[config.mk]
export PLATFORM = asap7
export DESIGN_NAME = multi_axis_dda_executor
export DESIGN_NICKNAME = d
export VERILOG_FILES = /design/src/rtl/multi_axis_dda_executor.sv
export SDC_FILE = /design/constraint.sdc
export NUM_CORES = 2
export LEC_CHECK = 0
export ABC_AREA = 1
export BUFFER_PORTS_ARGS = -buffer_cell BUFx2_ASAP7_75t_R
export CELL_PAD_IN_SITES_DETAIL_PLACEMENT = 2
export CELL_PAD_IN_SITES_GLOBAL_PLACEMENT = 2
export CORE_ASPECT_RATIO = 0.5
export CORE_MARGIN = 1.5
export CORE_UTILIZATION = 37
export CORNER = TC
export DETAILED_ROUTE_END_ITERATION = 10
export GPL_TIMING_DRIVEN = 0
export PLACE_DENSITY = 0.77
export SYNTH_ARGS = -nofsm -noshare
export SYNTH_HDL_FRONTEND = slang
export SYNTH_SLANG_ARGS = --single-unit
[constraint.sdc]
# times in ps, capacitances in fF
create_clock -name CLK -period 1070 [get_ports CLK]
set_input_delay 214 -clock CLK [delete_from_list [all_inputs] [get_ports CLK]]
set_output_delay 214 -clock CLK [all_outputs]
set_load 2 [all_outputs]
[src/rtl/multi_axis_dda_executor.sv]
// Multi-axis DDA move executor: queues move segments in a small FIFO and runs each one
// through a clock-divided digital differential analyser that produces per-axis step/dir.
module multi_axis_dda_executor #(
    parameter int               AXES        = 3,
    parameter int               DEPTH_BITS  = 2,
    parameter int               ACC_W       = 64,
    parameter int               DUR_W       = 64,
    parameter int               DIV_W       = 8,
    parameter logic [ACC_W-1:0] STEP_THRESH = ACC_W'(64'h7fff_ffff_ffff_ff9b)
) (
    input  logic                  CLK,
    input  logic                  resetn,
    input  logic                  wr_valid,
    output logic                  wr_ready,
    input  logic [DUR_W-1:0]      wr_duration,
    input  logic [AXES-1:0]       wr_dir,
    input  logic [AXES*ACC_W-1:0] wr_increment,
    input  logic [AXES*ACC_W-1:0] wr_incinc,
    input  logic [DIV_W-1:0]      clock_divisor,
    input  logic                  halt_n,
    output logic [AXES-1:0]       step,
    output logic [AXES-1:0]       dir,
    output logic                  busy,
    output logic                  move_done,
    output logic [DEPTH_BITS:0]   fill_level
);
    localparam int                  DEPTH      = 2 ** DEPTH_BITS;
    localparam logic [DEPTH_BITS:0] DEPTH_FULL = (DEPTH_BITS+1)'(DEPTH);

    typedef enum logic [1:0] {IDLE, LOAD, RUN} state_t;
    typedef logic [AXES-1:0][ACC_W-1:0] axis_vec_t;

    state_t                state_q, state_d;

    logic [DUR_W-1:0]      dur_mem    [DEPTH];
    logic [AXES-1:0]       dir_mem    [DEPTH];
    axis_vec_t             inc_mem    [DEPTH];
    axis_vec_t             incinc_mem [DEPTH];

    logic [DEPTH_BITS-1:0] wr_ptr_q, wr_ptr_d;
    logic [DEPTH_BITS-1:0] rd_ptr_q, rd_ptr_d;
    logic [DEPTH_BITS:0]   fill_q, fill_d;
    logic [DUR_W-1:0]      tickdown_q, tickdown_d;
    logic [DIV_W-1:0]      clkaccum_q, clkaccum_d;
    axis_vec_t             inc_q, inc_d;
    axis_vec_t             acc_q, acc_d;
    logic [AXES-1:0]       dir_q, dir_d;
    logic                  move_done_q, move_done_d;

    logic                  halt;
    logic                  push;
    logic                  pop;
    logic                  tick;
    logic                  seg_end;
    logic                  load_en;
    logic                  run_en;
    logic [AXES-1:0]       acc_pos;
    axis_vec_t             head_inc;
    axis_vec_t             head_incinc;

    assign halt        = ~halt_n;
    assign wr_ready    = resetn & halt_n & (fill_q < DEPTH_FULL);
    assign push        = wr_valid & wr_ready;
    assign tick        = run_en & (clkaccum_q == '0);
    assign seg_end     = tick & (tickdown_q == '0);
    assign pop         = seg_end & ~halt;
    assign head_inc    = inc_mem[rd_ptr_q];
    assign head_incinc = incinc_mem[rd_ptr_q];

    // ---------------- FSM: state register ----------------
    always_ff @(posedge CLK) begin
        if (!resetn) begin
            state_q <= IDLE;
        end else begin
            state_q <= state_d;
        end
    end

    // ---------------- FSM: next state ----------------
    // NOTE: every variable written in a combinational block gets a default first,
    // so no path through the block leaves it unassigned and infers a latch.
    always_comb begin
        state_d = state_q;
        unique case (state_q)
            IDLE:    if (fill_q != '0) state_d = LOAD;
            LOAD:    state_d = RUN;
            RUN:     if (seg_end) state_d = (fill_d != '0) ? LOAD : IDLE;
            default: state_d = IDLE;
        endcase
        if (halt) begin
            state_d = IDLE;
        end
    end

    // ---------------- FSM: outputs ----------------
    always_comb begin
        load_en = 1'b0;
        run_en  = 1'b0;
        busy    = 1'b1;
        unique case (state_q)
            IDLE:    busy    = 1'b0;
            LOAD:    load_en = 1'b1;
            RUN:     run_en  = 1'b1;
            default: busy    = 1'b0;
        endcase
    end

    // ---------------- FIFO bookkeeping ----------------
    always_comb begin
        wr_ptr_d = wr_ptr_q + DEPTH_BITS'(push);
        rd_ptr_d = rd_ptr_q + DEPTH_BITS'(pop);
        fill_d   = fill_q + (DEPTH_BITS+1)'(push) - (DEPTH_BITS+1)'(pop);
        if (halt) begin
            wr_ptr_d = '0;
            rd_ptr_d = '0;
            fill_d   = '0;
        end
    end

    // NOTE: the segment storage carries no reset; every entry is written before the
    // fill count lets it be read, so clearing it would only cost reset fan-out.
    always_ff @(posedge CLK) begin
        if (push) begin
            dur_mem[wr_ptr_q]    <= wr_duration;
            dir_mem[wr_ptr_q]    <= wr_dir;
            inc_mem[wr_ptr_q]    <= wr_increment;
            incinc_mem[wr_ptr_q] <= wr_incinc;
        end
    end

    // ---------------- DDA datapath ----------------
    always_comb begin
        for (int i = 0; i < AXES; i++) begin
            acc_pos[i] = ~acc_q[i][ACC_W-1] & (|acc_q[i]);
        end
    end

    always_comb begin
        clkaccum_d  = clkaccum_q;
        tickdown_d  = tickdown_q;
        inc_d       = inc_q;
        dir_d       = dir_q;
        acc_d       = acc_q;
        move_done_d = pop;

        if (load_en) begin
            tickdown_d = dur_mem[rd_ptr_q];
            inc_d      = head_inc;
            dir_d      = dir_mem[rd_ptr_q];
            clkaccum_d = clock_divisor;
        end else if (run_en) begin
            if (tick) begin
                clkaccum_d = clock_divisor;
                tickdown_d = tickdown_q - DUR_W'(1);
            end else begin
                clkaccum_d = clkaccum_q - DIV_W'(1);
            end
        end

        // Rollback runs in every state so a leftover positive remainder drains even when idle.
        for (int i = 0; i < AXES; i++) begin
            acc_d[i] = acc_q[i] + (tick ? inc_q[i] : '0) - (acc_pos[i] ? STEP_THRESH : '0);
            if (tick) begin
                inc_d[i] = inc_q[i] + head_incinc[i];
            end
        end

        if (halt) begin
            acc_d       = '0;
            tickdown_d  = '0;
            move_done_d = 1'b0;
        end
    end

    // NOTE: all state registers update with non-blocking assignments so every flop
    // samples the pre-edge values regardless of statement order.
    always_ff @(posedge CLK) begin
        if (!resetn) begin
            wr_ptr_q    <= '0;
            rd_ptr_q    <= '0;
            fill_q      <= '0;
            tickdown_q  <= '0;
            clkaccum_q  <= '0;
            inc_q       <= '0;
            acc_q       <= '0;
            dir_q       <= '0;
            move_done_q <= 1'b0;
        end else begin
            wr_ptr_q    <= wr_ptr_d;
            rd_ptr_q    <= rd_ptr_d;
            fill_q      <= fill_d;
            tickdown_q  <= tickdown_d;
            clkaccum_q  <= clkaccum_d;
            inc_q       <= inc_d;
            acc_q       <= acc_d;
            dir_q       <= dir_d;
            move_done_q <= move_done_d;
        end
    end

    assign step       = acc_pos;
    assign dir        = dir_q;
    assign move_done  = move_done_q;
    assign fill_level = fill_q;

endmodule

==> results by group <==
Run status
  – Status: finished, violations left
  – Failing checks: negative setup slack

Floorplanning
  – Die boundary width: 108.6 um
  – Vert. Die Dim: 55.81 um
  – Starting density of the core: 37.13%
  – Site row count: 195
  – Area of the core: 5558 sq um
  – Number of ports placed on the die boundary: 475
  – Area of the die: 6061 sq um

Setup path
  – Register-to-register setup slack: -0.04 ps
  – Type of origin of the critical path: flip-flop
  – Launching instance or port of the critical path: clkaccum_q[0]
  – Worst Reg-to-Reg Cells: 19
  – Highest fanout seen on the critical path: 10
  – Data required time of the worst path: 1193 ps
  – Category of the critical setup timing path: flip-flop to flip-flop
  – CP endpoint kind: flip-flop
  – Startpoint of the worst-slack reg-to-reg timing path: clkaccum_q[0]
  – Data arrival time of the critical path: 1193 ps

Logic synthesis
  – Number of standard cells after synthesis: 17,420
  – Cell accounting for the most synthesized area: DFFHQNx1
  – Synth top area cells: DFFHQNx1 (32%), AO21x1 (12%), NAND2x1 (9.5%)
  – Register area share after synthesis: 32.12%
  – Post-Syn Area per Cell: 0.1184 sq um
  – Distinct cell type count after synthesis: 52
  – Summed instance area of the synthesized netlist: 2064 sq um
  – Dominant synthesized flop cell: DFFHQNx1
  – Synthesized Nets: 18,070
  – Fraction of synthesized cell area taken by the top area cell type: 32.12%
  – Most instantiated library cell after synthesis: AO21x1
  – Fraction of synthesis flops using an asynchronous set or reset pin: 0%
  – Leading cell types by count after synthesis: AO21x1 (2,786), DFFHQNx1 (2,273), NAND2x1 (2,249), INVx1 (1,772), OA21x2 (1,646)
  – Register bit count reported by yosys: 2,273
  – YS warnings: 1

Clocking
  – TritonCTS clock tree: built
  – TritonCTS Buffers: 120
  – Library cell used as clock root buffer: BUFx24
  – H-tree lvl count: 3
  – Maximum buffer depth of the clock tree: 4
  – Clock-pin slew of the registers on the worst-case setup and hold paths: 21 ps
  – Sinks on the clock net: 2,273
  – Worst-skew pair later-pin latency: 154 ps

Timing
  – Number of setup violations in the final report: 1
  – Clock tree skew after final layout: 23.74 ps
  – Period Utilization, post-route: 100.0%
  – Smallest setup slack after layout: -0.04075 ps
  – RSZ-0062 raised after global routing: false
  – Maximum achievable frequency: 934.5 MHz
  – Worst Max-Slew Pin Slew: 262.0 ps
  – Final-report max-slew violation count: 0
  – Final hold vios: 0
  – Minimum clock period after layout: 1070 ps
  – Max-slew headroom at the worst pin: 18.13%

Global routing
  – Pin count of the biggest net entering global routing: 29
  – Global route overflow: 0
  – Via count of the first global-routing pass: 151,700
  – Combined global-route utilization of all metal layers: 17.76%
  – First-pass GRT wire length: 121.3 mm

Power and ir drop
  – Total power after layout: 6703 uW
  – PD cells: 3053 nW/um^2
  – Worst IR Drop VDD: 2.131 mV
  – Leakage power total: 2.201 uW

Layout
  – Area Overhead vs Synth: 6.390%
  – Post-route cell area: 2195 sq um
  – Final antenna diode count: 0
  – Fraction of final layout cells with drive strength greater than 1: 28.27%
  – Non-filler instance count after layout: 18,920
  – Total number of nets in the final design: 18,680
  – Fin util: 39.50%

Drt
  – Antenna Nets Post-Route: 0
  – Routed vias: 174,000
  – Iteration-0 DRC Markers: 3,058
  – DR pass1 iterations: 7
  – Total Routed Length: 93.86 mm
  – Vias per inst: 9.195
  – Drt wl/cell: 4.961 um
  – Detailed-route DRC error count: 0

Placed design
  – Global placement routability congestion: 0.6745
  – Placement Cell Area: 2124 sq um
  – Port Buf Inserts: 472
  – Total half-perimeter wirelength after legalization and detailed placement: 75.21 mm
  – Placed instance count: 18,690

Worst hold path
  – Number of stages on the worst hold path: 2
  – Worst hold-check path type: flip-flop to flip-flop
  – Hold path startpoint: state_q[1]

Run
  – Number of max-cap violations: 0
logic make-up (layout without fill, tap and decap cells):
group / Yosys count / after routing / share of synthesized area (%)
AO/OA/AOI/OAI: 6398 / 6398 / 31.65
AND/OR/NAND/NOR: 5448 / 5448 / 23.90
buffers and inverters: 2718 / 3428 / 7.386
flip-flops: 2273 / 2273 / 32.12
XOR/XNOR: 398 / 398 / 3.097
adder cells (fa/ha/maj): 189 / 189 / 1.852
power breakdown:
| group | switching [uW] | total [uW] | internal (uW) |
|---|---|---|---|
| Combinational | 781 | 1420 | 633 |
| Sequential | 115 | 2890 | 2780 |
| Clock | 1010 | 2400 | 1380 |
| Total | 1910 | 6700 | 4790 |
metrics by stage:
| step | hold WS (ps) | setup TNS (ps) | setup slack (ps) |
|---|---|---|---|
| finish | 60.94 | -0.04075 | -0.04075 |
| global route | 63.40 | 0 | 0.7622 |
| CTS | 42.90 | 0 | 14.67 |
| detailed placement | 61.39 | 0 | 14.67 |
| global placement | 60.95 | -12732 | -266.0 |
| floorplan | 58.77 | -2892 | -79.68 |
layout by cell type (no fill, tap or decap), types with 23 or more instances in the layout:
master,n
AND3x1,180
NAND2x2,23
AND4x1,46
XOR2x2,346
DFFHQNx1,2273
NAND3x1,145
AO221x1,26
NOR2x1,1307
AO21x1,2786
OA21x2,1646
NOR3x1,27
AO32x1,173
BUFx2,1300
AOI221x1,105
AND2x2,1214
AOI211x1,28
OR3x1,79
XNOR2x2,47
BUFx24,137
BUFx4f,28
AOI21x1,823
OA211x2,30
BUFx3,57
BUFx10,28
OAI21x1,767
NAND2x1,2249
FAx1,184
INVx1,1770
OR2x2,128
registers in the layout, indices dropped and copies added (netlist names):
signal / cells
inc_q: 192
inc_mem: 768
acc_q: 192
rd_ptr_q: 2
fill_level: 3
tickdown_q: 64
dur_mem: 256
dir_mem: 12
state_q: 2
clkaccum_q: 8
move_done: 1
dir: 3
incinc_mem: 768
wr_ptr_q: 2
worst paths after layout:
kind	endpoint
setup / recovery	acc_q[108]
hold / removal	state_q[0]
setup reg to reg	acc_q[108]
hold reg to reg	state_q[0]
routing by layer:
layer | global-route usage, % | up-vias | routed length, um
M5 | 4.098 | 127 | 3674
M6 | 0.7365 | 24 | 522
M7 | 0.1239 | - | 85
M2 | 36.99 | 101600 | 31980
M4 | 11.66 | 1745 | 15940
M1 | - | 58180 | -
M3 | 33.99 | 12270 | 41650
worst max-delay path, cell delays in order (launching register included):
cell and delay [ps]:
DFFHQNx1 73, AND4x1 47, AND3x1 46, NAND2x1 28
NOR2x1 32, NAND2x1 54, INVx1 50, BUFx2 71
BUFx2 81, BUFx2 64, NAND2x1 23, FAx1 129
FAx1 92, OAI21x1 39, NAND2x1 27, AOI21x1 27
AOI21x1 37, OAI21x1 26, AND2x2 29, NOR2x1 11
layout make-up:
cell class	instances	area [sq um]
buffer	924	73.51
inverter	1794	78.99
clock inverter	42	5.861
tap	784	22.86
clock buffer	178	64.74
timing repair buffer	490	38.26
fill	34190	3363
sequential	2273	662.8
multi-input combinational	12430	1248
what timing repair did:
item                                   in CTS  in global routing
setup buffers                               0                  5
setup endpoints to repair                   0                  8
endpoints found under the hold margin       0                  0
hold buffers                                0                  0
gates resized for setup                     0                  0
Note: power is estimated with default switching activity, not from simulation.
